**src/rtl/span_position_loader.sv**
```systemverilog
// span_position_loader
//   Upstream stage of the scanning-risk calculator. Accumulates signed trade
//   quantities into one net position for each contract month and, on each
//   batch close, publishes a stable snapshot with a valid/ack handshake. The
//   next batch accumulates while the previous snapshot is still pending, so
//   the loader is double-buffered.
//
// Ports
//   i_clk            clock, rising edge
//   i_reset          asynchronous active-low reset
//   i_clear          synchronous abort of the batch in progress
//   i_trade_valid    a trade is presented
//   o_trade_ready    a trade can be accepted this cycle
//   i_trade_month    target month index
//   i_trade_qty      signed quantity (positive = long)
//   i_trade_last     this trade closes the batch
//   o_position       snapshot positions, one per month
//   o_pos_sat        per-month flag: month saturated during the snapshot's batch
//   o_batch_trades   number of trades in the snapshot
//   o_pos_valid      snapshot valid and held stable
//   i_pos_ack        consumer has taken the snapshot
module span_position_loader #(
    parameter int NUM_MONTHS = 8,
    parameter int POS_W      = 16,
    parameter int CNT_W      = 16,
    localparam int MW        = (NUM_MONTHS > 1) ? $clog2(NUM_MONTHS) : 1
) (
    input  logic                                i_clk,
    input  logic                                i_reset,
    input  logic                                i_clear,
    input  logic                                i_trade_valid,
    output logic                                o_trade_ready,
    input  logic [MW-1:0]                       i_trade_month,
    input  logic [POS_W-1:0]                    i_trade_qty,
    input  logic                                i_trade_last,
    output logic [NUM_MONTHS-1:0][POS_W-1:0]    o_position,
    output logic [NUM_MONTHS-1:0]               o_pos_sat,
    output logic [CNT_W-1:0]                    o_batch_trades,
    output logic                                o_pos_valid,
    input  logic                                i_pos_ack
);

    typedef enum logic {ST_ACCUM, ST_STALL} state_t;

    localparam logic [POS_W-1:0] P_MAX = {1'b0, {(POS_W-1){1'b1}}};
    localparam logic [POS_W-1:0] P_MIN = {1'b1, {(POS_W-1){1'b0}}};

    state_t                             r_state;
    state_t                             w_state_nxt;

    logic [NUM_MONTHS-1:0][POS_W-1:0]   r_acc;
    logic [NUM_MONTHS-1:0]              r_sat_acc;
    logic [CNT_W-1:0]                   r_cnt;
    logic [NUM_MONTHS-1:0][POS_W-1:0]   r_position;
    logic [NUM_MONTHS-1:0]              r_pos_sat;
    logic [CNT_W-1:0]                   r_batch_trades;
    logic                               r_pos_valid;

    logic                               w_ready;
    logic                               w_accept;
    logic                               w_close;
    logic                               w_xfer;
    logic [NUM_MONTHS-1:0][POS_W:0]     w_sum;
    logic [NUM_MONTHS-1:0][POS_W-1:0]   w_acc_nxt;
    logic [NUM_MONTHS-1:0]              w_sat_nxt;
    logic [CNT_W-1:0]                   w_cnt_nxt;

    assign w_accept = i_trade_valid & w_ready;
    assign w_close  = w_accept & i_trade_last;
    // A snapshot moves to the outputs either on a closing trade when the
    // output slot is free (or being freed this cycle), or when a held batch
    // in STALL is released by the ack. Clear discards a held batch.
    assign w_xfer   = (w_close & (~r_pos_valid | i_pos_ack))
                    | ((r_state == ST_STALL) & i_pos_ack & ~i_clear);

    // Accumulator update with signed saturation; an out-of-range month
    // index matches no accumulator but is still counted.
    always_comb begin
        w_sum     = '0;
        w_acc_nxt = r_acc;
        w_sat_nxt = r_sat_acc;
        for (int unsigned m = 0; m < NUM_MONTHS; m++) begin
            w_sum[m] = {r_acc[m][POS_W-1], r_acc[m]}
                     + {i_trade_qty[POS_W-1], i_trade_qty};
            if (w_accept && (i_trade_month == MW'(m))) begin
                if (w_sum[m][POS_W] != w_sum[m][POS_W-1]) begin
                    w_acc_nxt[m] = w_sum[m][POS_W] ? P_MIN : P_MAX;
                    w_sat_nxt[m] = 1'b1;
                end else begin
                    w_acc_nxt[m] = w_sum[m][POS_W-1:0];
                end
            end
        end
    end

    always_comb begin
        w_cnt_nxt = r_cnt;
        if (w_accept && (r_cnt != '1)) begin
            w_cnt_nxt = r_cnt + 1'b1;
        end
    end

    // FSM: state register
    always_ff @(posedge i_clk or negedge i_reset) begin
        if (!i_reset) begin
            r_state <= ST_ACCUM;
        end else begin
            r_state <= w_state_nxt;
        end
    end

    // FSM: next state
    always_comb begin
        w_state_nxt = r_state;
        if (i_clear) begin
            w_state_nxt = ST_ACCUM;
        end else begin
            case (r_state)
                ST_ACCUM: if (w_close && r_pos_valid && !i_pos_ack) w_state_nxt = ST_STALL;
                ST_STALL: if (i_pos_ack) w_state_nxt = ST_ACCUM;
                default:  w_state_nxt = ST_ACCUM;
            endcase
        end
    end

    // FSM: outputs
    always_comb begin
        w_ready = (r_state == ST_ACCUM) & ~i_clear & i_reset;
    end

    // Accumulators and published snapshot
    always_ff @(posedge i_clk or negedge i_reset) begin
        if (!i_reset) begin
            r_acc          <= '0;
            r_sat_acc      <= '0;
            r_cnt          <= '0;
            r_position     <= '0;
            r_pos_sat      <= '0;
            r_batch_trades <= '0;
            r_pos_valid    <= 1'b0;
        end else begin
            if (i_clear || w_xfer) begin
                r_acc     <= '0;
                r_sat_acc <= '0;
                r_cnt     <= '0;
            end else begin
                r_acc     <= w_acc_nxt;
                r_sat_acc <= w_sat_nxt;
                r_cnt     <= w_cnt_nxt;
            end

            if (w_xfer) begin
                r_position     <= w_acc_nxt;
                r_pos_sat      <= w_sat_nxt;
                r_batch_trades <= w_cnt_nxt;
                r_pos_valid    <= 1'b1;
            end else if (i_pos_ack && r_pos_valid) begin
                r_pos_valid    <= 1'b0;
            end
        end
    end

    assign o_trade_ready  = w_ready;
    assign o_position     = r_position;
    assign o_pos_sat      = r_pos_sat;
    assign o_batch_trades = r_batch_trades;
    assign o_pos_valid    = r_pos_valid;

endmodule

```
**config.mk**
```make
export PLATFORM = asap7
export DESIGN_NAME = span_position_loader
export DESIGN_NICKNAME = d
export VERILOG_FILES = /design/src/rtl/span_position_loader.sv
export SDC_FILE = /design/constraint.sdc
export NUM_CORES = 1
export LEC_CHECK = 0
export BUFFER_PORTS_ARGS = -buffer_cell BUFx2_ASAP7_75t_R
export CAP_MARGIN = 20
export CELL_PAD_IN_SITES_DETAIL_PLACEMENT = 1
export CELL_PAD_IN_SITES_GLOBAL_PLACEMENT = 1
export CORE_AREA = 1 1 26.2 26.4
export CORNER = WC
export DETAILED_ROUTE_END_ITERATION = 6
export DIE_AREA = 0 0 27.2 27.4
export PLACE_DENSITY = 0.84
export SYNTH_ARGS = -nofsm -noshare
export SYNTH_HDL_FRONTEND = slang
export SYNTH_SLANG_ARGS = --single-unit
```
**constraint.sdc**
```tcl
# times in ps, capacitances in fF
create_clock -name i_clk -period 2080 [get_ports i_clk]
set_clock_uncertainty 10 [all_clocks]
set_input_delay 208 -clock i_clk [delete_from_list [all_inputs] [get_ports i_clk]]
set_output_delay 208 -clock i_clk [all_outputs]
set_load 0.5 [all_outputs]
```
### Word level (Yosys, flattened, before mapping)

Cells that the tools add are included.

| operators by class | value |
|---|---|
| add/sub/neg operators | 9 |
| equal/unequal tests | 16 |
| multiplexer cells | 50 |
| bitwise logic cells | 12 |
| reductions and logical operators | 16 |

Operators with widths:

| cell | count |
|---|---|
| 16-bit 2-to-1 mux | 26 |
| 16-bit by 16-bit adder with 17-bit output | 8 |
| 128-bit 2-to-1 mux | 1 |
| 1-bit 2-to-1 mux | 21 |
| 16-bit by 1-bit adder with 16-bit output (second input constant) | 1 |
| 16-bit inequality test (second input constant) | 1 |
| 3-bit equality test (second input constant) | 4 |
| 1-bit logical AND | 12 |
| 8-bit 2-to-1 mux | 1 |
| 1-bit inequality test | 8 |
| 1-bit AND | 7 |
| 3-bit by 2-bit equality test with 1-bit output (second input constant) | 2 |
| 3-bit by 1-bit equality test with 1-bit output (second input constant) | 1 |
| 3-bit zero test | 1 |
| 1-bit NOT | 3 |
| 1-bit bitwise OR | 2 |
| 1-bit one-hot mux with 2 select lines | 1 |
| 2-bit nonzero test | 1 |
| 1-bit zero test | 1 |
| 1-bit logical OR | 1 |

| word-level totals | value |
|---|---|
| register bits after elaboration | 306 |
| input port bits | 25 |
| output and inout bits | 154 |

### Depth between registers and ports, before layout

Gate-level depths: netlist (run 1).

| logic depth | value |
|---|---|
| depth after elaboration | 10 |
| depth in mapped cells | 21 |
| depth with buffers taken out | 19 |

### Least setup slack after synthesis (run 1)

No wires, ideal clock.

| path | value |
|---|---|
| kind | input-to-reg |
| from | in i_trade_qty[5] |
| to | reg r_position (netlist bit o_position[121]) |
| library setup time | 34.1 ps |
| data arrival time | 1070.2 ps |
| data required time | 2035.9 ps |
| slack | 965.7 ps |
| stages on the path | 18 |
| path buffers | 3 |
| path through | BUFx2 > BUFx2 > BUFx2 > AND2x2 > MAJx2 > AO21x1 > AO21x1 > AO221x1 > MAJx2 > MAJx2 > FAx1 > NAND2x1 > AND4x1 > INVx1 > AO221x1 > AND3x1 > NAND2x1 > OA21x2 |

| between the ends | value |
|---|---|
| cells in the longest elaborated chain, start to end | 4 |
| elaborated cells on any way between the ends | 5 |
| classes of those cells | add/sub (1); eq/ne (1); mux (3) |

RTL lines:

| item | RTL line | source |
|---|---|---|
| start, declared | 34 | `input logic [POS_W-1:0] i_trade_qty,` |
| 16-bit by 16-bit adder with 17-bit output * | 84 | `+ {i_trade_qty[POS_W-1], i_trade_qty};` |
| 16-bit 2-to-1 mux or 1-bit inequality test (tied branches) | 87, 86 |  |
| 16-bit 2-to-1 mux * | 86 | `if (w_sum[m][POS_W] != w_sum[m][POS_W-1]) begin` |
| 16-bit 2-to-1 mux * | 85 | `if (w_accept && (i_trade_month == MW'(m))) begin` |
| end signal, assigned | 153 | `r_position <= w_acc_nxt;` |
| end, declared | 54 | `logic [NUM_MONTHS-1:0][POS_W-1:0] r_position;` |

Every way passes the cells marked *; elsewhere a longest branch is shown, timed or not.
A chain may end at the register's enable or synchronous reset.

### Worst setup path after layout (run 1)

| path | value |
|---|---|
| from | in i_trade_qty[2] |
| to | reg r_position (netlist bit o_position[62]) |

Same word-level chain as after synthesis.

==> impl_metrics.tcl, run 1 <==
set metrics [dict create \
    cp_num_buf_inv 4 \
    drc 0 \
    wl_per_cell_um 2.678 \
    vias 25214 \
    post-cts-setup-buffers 0 \
    drt_iter0_markers 604 \
    worst_slack_ps 875.4 \
    synth_seq_cells 306 \
    crit_fanout 25 \
    cp.required_ps 2187 \
    cts_buffers 20 \
    synth.avg_cell_area_sq_um 0.1317 \
    slowest_stage "FAx1" \
    cp-end-kind "flop" \
    ys_seq_area_frac 0.3425 \
    max_slew_margin 0.1754 \
    first_global_vias 23524 \
    grt_setup_unrepaired "no" \
    drive_above_1_share 0.3595 \
    dp_hpwl_um 6216 \
    first_pass_iters 4 \
    cts.path.max_buffers 3 \
    setup_tns_ps 0 \
    coreArea_sq_um 631.9 \
    drt-total-wl_um 8601 \
    viasPerCell 7.850 \
    synthFlopType "DFFASRHQNx1" \
    crit_type "in2reg" \
    grt_pass1_wl_um 13020 \
    ctsHoldBuffers 0 \
    status "finished clean" \
    fmax_mhz 830.2 \
    fin_crit_sh 0.5791 \
    r2r-start "r_acc[66]" \
    die_h_um 27.40 \
    dpl_worst_slack_ps 765.0 \
    synthCells 2572 \
    grt_use_total 0.1353 \
    grt_max_degree 91 \
    row_count 93 \
    gp_congestion 0.5882 \
    clock_sinks 306 \
    min_path_type "in2async" \
    grt_overflow 0 \
    final_core_util 0.5887 \
    setup_viol 0 \
    p_per_area_mw_per_mm2 839.6 \
    start_util 0.5360 \
    synth_warnings 1 \
    vdd_drop_max_v 0.0004827 \
    tritoncts "built" \
    tightest_slew_ps 263.9 \
    die_x_um 27.20 \
    power_w 0.0003123 \
    cts_resized 0 \
    clk_latency_ps 133 \
    portBuffers 178 \
    io_pins 179 \
    finalHoldViolations 0 \
    cp_data_arrival_time_ps 1312 \
    synthArstFlopShare 1.000 \
    drv_cap 0 \
    fin_crit_ps 1205 \
    critPathLaunch "i_trade_qty[2]" \
    netlist_area_sq_um 338.7 \
    nets 3006 \
    drv_slew 0 \
    critPathMaxStageDelay_ps 115 \
    htreeDepth 1 \
    cp_top_family "simple AND/OR/NAND/NOR gates" \
    startpoint_type "primary input" \
    place_inst 3176 \
    diodes 0 \
    layoutNonFillerInstCount 3212 \
    leakage_nw 4172 \
    area_growth_pct 9.819 \
    cts_root_buffer "BUFx8" \
    yosysUniqueCellTypes 50 \
    crit_chain "BUFx2 > INVx2 > AND2x2 > OR4x1 > AO221x1 > AND4x2 > OR4x1 > MAJx2 > AOI21x1 > AO21x1 > FAx1 > BUFx2 > OR2x2 > INVx1 > NOR2x1 > AND4x1 > NOR2x1 > AND4x1 > OA22x2 > OA31x2" \
    drtAntennaViolNets 0 \
    clkSlewWorstSetupHoldPaths_ps 25 \
    die_area_sq_um 745.3 \
]
==> synth_stat cells, types with 39 or more instances <==
library cell	n	area (sq um)
AOI21x1	46	5.365
DFFASRHQNx1	306	116.0
OA211x2	44	5.132
BUFx2	134	9.769
AO21x1	170	14.87
MAJx2	103	13.52
XNOR2x2	127	20.37
AND3x1	94	8.223
AND2x2	262	22.92
NAND2x1	231	20.21
OR2x2	39	3.412
NOR2x1	112	9.798
AO221x1	47	6.853
OAI21x1	62	7.232
OA21x2	161	16.43
INVx1	311	13.60
OR3x1	49	4.287
==> final timing paths <==
kind / to / slack (ps) / cells after the start
min in group i_clk: r_sat_acc[4] / 74 / 1
max: o_position[62] / 875 / 20
max in group asynchronous: o_position[118] / 1665 / 3
max reg2reg: o_position[66] / 987 / 15
min reg2reg: r_sat_acc[4] / 74 / 1
min: o_pos_sat[6] / 67 / 1
==> power by group <==
part	leakage [nW]	switching (W)	internal [W]	total, W
clock network	165	0.0000540	0.0000554	0.000110
registers	625	0.00000772	0.000107	0.000115
logic	3380	0.0000436	0.0000404	0.0000874
total	4170	0.000105	0.000203	0.000312
==> sequential cells by signal, summed over array words and instances, names as in the netlist <==
register / count
o_batch_trades: 16
o_pos_sat: 8
o_pos_valid: 1
o_position: 128
r_acc: 128
r_cnt: 16
r_sat_acc: 8
r_state: 1
==> cell families (layout without fill, tap and decap cells) <==
logic type / count (synthesis) / in the layout / synth area share
and+or+nand+nor: 891 / 891 / 0.2404
AOI/OAI and AO/OA: 633 / 633 / 0.2183
buffers and inverters: 469 / 571 / 0.07662
DFF: 306 / 306 / 0.3425
xor gates and xnor gates: 153 / 153 / 0.07253
adders and majority gates: 119 / 119 / 0.04955
other: 1 / 306 / 0.0001291
==> metal layers <==
layer  track usage  routed length (um)  up-vias  share of wire
M1               -                   -     9028              -
M2          0.3061                2932    14428           0.34
M3          0.2983                4511     1552           0.52
M4         0.03108                 964      206           0.11
M5         0.01967                 191        0          0.022
M6               0                   0        0              0
M7               0                   0        -              0
==> layout make-up <==
type                    instances  area [sq um]
inverters                     317         14.08
clock buffers                  23         6.576
flip-flops and latches        306         116.0
fillers                      4632         259.9
repair buffers                218         16.50
well taps                     233         6.794
tie cells                     306         13.38
multi-input cells            1796         196.7
clock inverters                13         1.910
==> stage by stage <==
step,hold WS (ps),cell area [sq um]
3_5_place_dp,74.52,363.5
2_1_floorplan,69.57,352.0
3_3_place_gp,73.12,363.5
5_1_grt,60.10,372.0
6_report,66.64,372.0
4_1_cts,63.87,372.0
==> worst register-to-register path: stages (launching register included) <==
cell and delay [ps]:
DFFASRHQNx1 116, INVx1 44, AO22x1 57, OAI21x1 30
AO21x1 42, OA211x2 50, AOI211x1 28, OR2x2 47
MAJx2 43, MAJx2 45, FAx1 233, NAND2x1 149
OAI21x1 38, OA211x2 72, NAND2x1 20, OA21x2 40
==> cell usage in the layout, fill, tap and decap left out, types with 24 or more instances in the layout <==
cell / n
OR4x1: 30
AND4x1: 33
INVx1: 311
OR3x1: 49
AO221x1: 47
OA211x2: 44
XOR2x2: 24
NAND2x1: 231
TIEHIx1: 306
NOR2x1: 112
XNOR2x2: 127
OR2x2: 39
AO21x1: 170
AND3x1: 94
NOR3x1: 25
OA21x2: 161
AOI21x1: 46
AND2x2: 262
DFFASRHQNx1: 306
BUFx2: 207
OAI21x1: 62
MAJx2: 103
(Power assumes the default switching activity.)
==> run 2, diff against run 1 <==
--- a/config.mk
+++ b/config.mk
@@ -9,11 +9,11 @@
 export CAP_MARGIN = 20
 export CELL_PAD_IN_SITES_DETAIL_PLACEMENT = 1
 export CELL_PAD_IN_SITES_GLOBAL_PLACEMENT = 1
-export CORE_AREA = 1 1 26.2 26.4
+export CORE_AREA = 1 1 28.6 28.8
 export CORNER = WC
 export DETAILED_ROUTE_END_ITERATION = 6
-export DIE_AREA = 0 0 27.2 27.4
-export PLACE_DENSITY = 0.84
+export DIE_AREA = 0 0 29.6 29.8
+export PLACE_DENSITY = 0.75
 export SYNTH_ARGS = -nofsm -noshare
 export SYNTH_HDL_FRONTEND = slang
 export SYNTH_SLANG_ARGS = --single-unit
==> constraint.sdc (replaced) <==
# times in ps, capacitances in fF
create_clock -name i_clk -period 1070 [get_ports i_clk]
set_clock_uncertainty 10 [all_clocks]
set_input_delay 107 -clock i_clk [delete_from_list [all_inputs] [get_ports i_clk]]
set_output_delay 107 -clock i_clk [all_outputs]
set_load 0.5 [all_outputs]
==> run 2 against run 1 <==
Critical endpoint is now o_position[96]; flip-flop and latch count unchanged; combinational power up 96%; core utilization down 9.1 points; power up 94%; hold slack worse by 49 ps; global-route usage down 1.4 points; final cell count up 2.8%; die area up 18%; clock power up 92%; wire length up 5.8%; via count up 1.8%; setup slack worse by 840 ps.
==> impl_metrics.tcl, run 2 (same netlist as run 1, synthesis figures left out) <==
set metrics [dict create \
    fmax_mhz 966.5 \
    cp.required_ps 1159 \
    min_path_type "in2reg" \
    cts.path.max_buffers 3 \
    status "finished clean" \
    tritoncts "built" \
    io_pins 179 \
    whs_ps 17.27 \
    gp_congestion 0.6235 \
    nets 3076 \
    drive_above_1_share 0.3738 \
    vdd_drop_max_v 0.001055 \
    clock_sinks 306 \
    cp-end-kind "flop" \
    first_global_vias 23663 \
    coreArea_sq_um 758.5 \
    drt_iter0_markers 503 \
    die_h_um 29.80 \
    switchingPower_w 0.0002006 \
    final_cell_mix "INVx1, DFFASRHQNx1, TIEHIx1, AND2x2, BUFx2" \
    switching_share 0.3312 \
    clkSlewWorstSetupHoldPaths_ps 23 \
    die_x_um 29.60 \
    row_count 102 \
    crit_fanout 8 \
    first_pass_iters 4 \
    max_slew_margin 0.1418 \
    grt_use_total 0.1210 \
    drv_cap 0 \
    area_growth_pct 11.48 \
    dp_hpwl_um 6862 \
    startpoint_type "flop" \
    cts_buffers 20 \
    viasPerCell 7.773 \
    leakage_nw 4270 \
    grt_setup_unrepaired "no" \
    cp_data_arrival_time_ps 1124 \
    vias 25675 \
    drc 0 \
    clk_latency_ps 132 \
    portBuffers 178 \
    diodes 0 \
    drtAntennaViolNets 0 \
    cts_root_buffer "BUFx8" \
    drt-total-wl_um 9104 \
    grt_pass1_wl_um 13520 \
    wl_per_cell_um 2.756 \
    grt_max_degree 72 \
    drv_slew 0 \
    worst_slack_ps 35.30 \
    final_common_cell "INVx1" \
    die_area_sq_um 882.1 \
    fin_crit_ps 1035 \
    grt_overflow 0 \
    fin_crit_sh 0.9670 \
    setup_viol 0 \
    p_per_area_mw_per_mm2 1604 \
    p_seq_frac 0.369 \
    combPwrFrac 0.283 \
    clkPwrFrac 0.348 \
    start_util 0.4466 \
    p_int_w 0.0004007 \
    finalHoldViolations 0 \
    tightest_slew_ps 274.6 \
    crit_type "reg2reg" \
    dpl_worst_slack_ps -19.53 \
    htreeDepth 1 \
]
-- run 2: cell types whose count changed in the layout (fill, tap and decap cells not counted), sizes merged --
cell / before / now
BUF: 241 / 316
CKINVDC: 3 / 0
INV: 327 / 323
-- run 2: worst paths after layout --
kind / end / depth (start not counted) / slack [ps] / startpoint
hold / removal: o_pos_valid / 3 / 17 / i_pos_ack
max in group asynchronous: o_position[10] / 5 / 592 / i_reset
min in group asynchronous: o_position[70] / 3 / 44 / i_reset
setup reg to reg: o_position[96] / 16 / 35 / r_acc[98]
hold reg to reg: o_pos_sat[7] / 1 / 73 / o_pos_sat[7]
setup / recovery: o_position[96] / 16 / 35 / r_acc[98]
-- run 2: stage by stage --
step	utilization	instance area [sq um]	TNS [ps]	cells	power, W
6_report	0.4979	377.6	0	3303	0.0006055
5_1_grt	0.4979	377.6	0	3303	0.0006274
4_1_cts	0.4979	377.6	0	3303	0.0006090
3_5_place_dp	0.4875	369.7	-103.1	3267	0.0003988
3_3_place_gp	0.4875	369.7	0	3267	0.0003966
2_1_floorplan	-	352.0	0	2877	0.0003463
-- run 2: power by group through the flow --
stage | Combinational (W) | Clock [W] | Sequential (W)
floorplan | 0.000122 | 0 | 0.000225
global placement | 0.000169 | 0 | 0.000227
detailed placement | 0.000171 | 0 | 0.000228
CTS | 0.000172 | 0.000213 | 0.000224
global route | 0.000181 | 0.000222 | 0.000225
finish | 0.000171 | 0.000211 | 0.000224
-- run 2: area by class of cell --
class / count / area (sq um)
clock buffers: 28 / 7.173
clock inverters: 6 / 0.5395
fillers: 5134 / 380.8
inverters: 317 / 14.08
multi-input cells: 1796 / 196.7
flip-flops and latches: 306 / 116.0
well taps: 256 / 7.465
tie cells: 306 / 13.38
repair buffers: 288 / 22.25
-- run 2: metal layers --
layer | routed length (um) | vias to the layer above | GRT usage
M1 | - | 9164 | -
M2 | 3405 | 14827 | 0.2887
M3 | 4545 | 1493 | 0.2545
M4 | 904 | 191 | 0.02509
M5 | 248 | 0 | 0.02096
M6 | 0 | 0 | 0
M7 | 0 | - | 0
-- run 2: worst max-delay path, cell delays in order (launching register included) --
cell and delay, ps:
DFFASRHQNx1 116, INVx1 44, OA21x2 46, AO32x1 53, OA21x2 40, OR4x1 66
MAJx2 46, AO21x1 38, MAJx2 46, MAJx2 46, FAx1 156, NAND2x1 92
BUFx3 63, OAI21x1 20, OA211x2 63, NAND2x1 19, OA21x2 34
-- run 2: what timing repair did --
action | 4_1_cts | 5_1_grt
gates resized for setup | 0 | 0
hold buffers | 2 | 0
setup buffers | 0 | 0
hold endpoints to repair | 13 | 0
==> run 3, diff against run 2 <==
==> config.mk (replaced) <==
export PLATFORM = asap7
export DESIGN_NAME = span_position_loader
export DESIGN_NICKNAME = d
export VERILOG_FILES = /design/src/rtl/span_position_loader.sv
export SDC_FILE = /design/constraint.sdc
export NUM_CORES = 1
export LEC_CHECK = 0
export ABC_AREA = 1
export BUFFER_PORTS_ARGS = -buffer_cell BUFx2_ASAP7_75t_R
export CAP_MARGIN = 20
export CELL_PAD_IN_SITES_DETAIL_PLACEMENT = 1
export CELL_PAD_IN_SITES_GLOBAL_PLACEMENT = 1
export CORE_AREA = 1 1 28.5 28.7
export CORNER = WC
export DETAILED_ROUTE_END_ITERATION = 6
export DIE_AREA = 0 0 29.5 29.7
export PLACE_DENSITY = 0.76
export SYNTH_ARGS = -nofsm -noshare
export SYNTH_HDL_FRONTEND = slang
export SYNTH_SLANG_ARGS = --single-unit
==> run 3 against run 2 <==
Sequential power up 4%; final cell count up 2.8%; flip-flop and latch count unchanged; clock-buffer cell count down 3; clock power up 3%; power up 5.2%; via count down 4.2%; global-route usage about the same; die area down 0.67%; design area down 0.63%; fmax up 11%; critical endpoint is now o_position[34]; highest routed layer unchanged.
==> impl_metrics.tcl, run 3 <==
set metrics [dict create \
    post-cts-setup-buffers 0 \
    dp_hpwl_um 6905 \
    critPathMaxStageDelay_ps 123 \
    yosysUniqueCellTypes 44 \
    htreeDepth 1 \
    viasPerCell 7.245 \
    fin_crit_ps 934.9 \
    synthFlopType "DFFASRHQNx1" \
    grt_pass1_wl_um 13410 \
    min_path_type "in2reg" \
    cts_resized 0 \
    clk_latency_ps 134 \
    die_area_sq_um 876.2 \
    die_x_um 29.50 \
    ys_top_cells_by_area "DFFASRHQNx1, NOR2x1, AOI21x1, INVx1, OAI21x1" \
    cp.required_ps 1158 \
    setup_viol 0 \
    grt_overflow 0 \
    yosysTopAreaCell "DFFASRHQNx1" \
    row_count 102 \
    cts_root_buffer "BUFx8" \
    start_util 0.4471 \
    gp_congestion 0.5961 \
    diodes 0 \
    leakage_nw 3876 \
    final_common_cell "INVx1" \
    drive_above_1_share 0.2180 \
    coreArea_sq_um 755.5 \
    synth_top_cell_area_share 0.3434 \
    drt_iter0_markers 339 \
    p_per_area_mw_per_mm2 1698 \
    grt_use_total 0.1208 \
    die_h_um 29.70 \
    max_slew_margin 0.1110 \
    area_growth_pct 11.08 \
    synth.avg_cell_area_sq_um 0.1265 \
    crit_chain "XOR2x1 > INVx2 > NAND2x1 > OAI21x1 > AOI21x1 > OAI21x1 > AND2x2 > OA21x2 > FAx1 > NOR2x1 > INVx1 > AND2x4 > INVx1 > AO21x1 > AO21x1 > AO22x1 > NOR2x1 > AO21x1" \
    reg2reg_depth 18 \
    cts_buffers 20 \
    nets 3165 \
    wl_per_cell_um 2.635 \
    synthCells 2671 \
    tritoncts "built" \
    grt_setup_unrepaired "no" \
    drtAntennaViolNets 0 \
    synth_warnings 1 \
    drv_cap 0 \
    crit_top_cell "AO21x1" \
    first_global_vias 23253 \
    drt-total-wl_um 8943 \
    final_cell_mix "INVx1, NOR2x1, DFFASRHQNx1, TIEHIx1, AOI21x1" \
    whs_endpoint "o_pos_valid" \
    reg2reg_slack_ps 135 \
    vdd_drop_max_v 0.001794 \
    tightest_slew_ps 284.5 \
    synthArstFlopShare 1.000 \
    finalHoldViolations 0 \
    grt_max_degree 83 \
    setup_tns_ps 0 \
    cp-end-kind "flop" \
    synth_common_cells "INVx1, NOR2x1, DFFASRHQNx1" \
    cts.path.max_buffers 3 \
    portBuffers 178 \
    startpoint_type "flop" \
    crit_fanout 7 \
    fmax_mhz 1070 \
    whs_ps 13.50 \
    synth_seq_cells 306 \
    drv_slew 0 \
    clkSlewWorstSetupHoldPaths_ps 26 \
    hold_depth 3 \
    r2r-end "o_position[34]" \
    cp_data_arrival_time_ps 1023 \
    netlist_area_sq_um 337.8 \
    r2r-start "r_acc[39]" \
    io_pins 179 \
    hold_start "i_pos_ack" \
    status "finished clean" \
    fin_crit_sh 0.8738 \
    slowest_stage "DFFASRHQNx1" \
    vias 24589 \
    clock_sinks 306 \
    ys_seq_area_frac 0.3434 \
    crit_type "reg2reg" \
    drc 0 \
    first_pass_iters 6 \
    synth.most_common_cell "INVx1" \
]
[run 3: cell types whose count changed in the layout (fill, tap and decap cells not counted), moves of 70 or more]
cell     previous run  this run
OAI21x1            62       170
NOR2x1            112       368
AND2x2            262        86
OA21x2            161        91
MAJx2             103        19
INVx1             311       459
AOI21x1            46       244
[run 3: where the power goes]
| part | internal, W | switching, W | leakage (nW) |
|---|---|---|---|
| sequential | 0.000217 | 0.0000153 | 638 |
| combinational | 0.0000802 | 0.000103 | 3070 |
| clock | 0.000113 | 0.000105 | 170 |
| total | 0.000410 | 0.000223 | 3880 |
[run 3: cell type report]
type	count	area, sq um
sequential	306	116.0
timing repair buffer	224	17.35
tap	256	7.465
clock inverter	11	2.202
inverter	487	22.07
clock buffer	25	6.955
multi-input combinational	1779	189.8
fill	5290	380.2
tie	306	13.38
[run 3: critical path, delay by kind of cell (launching register included)]
family,cells,cell delay (ps)
AOI/OAI and AO/OA,8,270
and+or+nand+nor,5,200
buffers and inverters,3,125
DFF,1,123
adders and majority gates,1,108
xor gates and xnor gates,1,60
[run 3: logic make-up (layout without fill, tap and decap cells)]
logic type                 after synthesis  after routing  share of synthesized area
xor gates and xnor gates               158            158                    0.07566
buffers and inverters                  585            747                    0.09457
DFF                                    306            306                     0.3434
and+or+nand+nor                        874            874                     0.2361
AOI/OAI and AO/OA                      712            712                     0.2331
adders and majority gates               35             35                    0.01705
other                                    1            306                  0.0001295
[run 3: worst max-delay path by stage]
stage                        start             end  slack (ps)  cells after the start
global route             r_acc[97]  o_position[98]         102                     19
finish                   r_acc[39]  o_position[34]         135                     18
CTS                      r_acc[39]  o_position[34]         137                     18
global placement    i_trade_qty[4]  o_position[34]          53                     20
floorplan           i_trade_qty[4]  o_position[34]         179                     20
detailed placement  i_trade_qty[4]  o_position[34]          39                     20
[run 3: what timing repair did]
action | CTS | global route
endpoints found under the setup margin | 0 | 0
hold buffers | 4 | 0
hold endpoints to repair | 20 | 0
[run 3: metal layers]
metal  GRT usage  wire length [um]  part of all wire  vias to the layer above
M1             -                 -                 -                     8946
M2        0.2869              3388              0.38                    14252
M3        0.2584              4555              0.51                     1247
M4       0.02365               822             0.092                      144
M5       0.01703               177             0.020                        0
M6             0                 0                 0                        0
M7             0                 0                 0                        -
[run 3: metrics by stage]
stage / utilization / total power [W] / worst slack, ps / instance area [sq um] / instances
after global placement: 0.4842 / 0.0004210 / 53.47 / 365.8 / 3354
after detailed placement: 0.4842 / 0.0004234 / 38.59 / 365.8 / 3354
after CTS: 0.4967 / 0.0006422 / 136.7 / 375.2 / 3394
final: 0.4967 / 0.0006371 / 135.1 / 375.2 / 3394
after global routing: 0.4967 / 0.0006606 / 101.9 / 375.2 / 3394
after floorplan: - / 0.0003691 / 178.9 / 351.1 / 2976
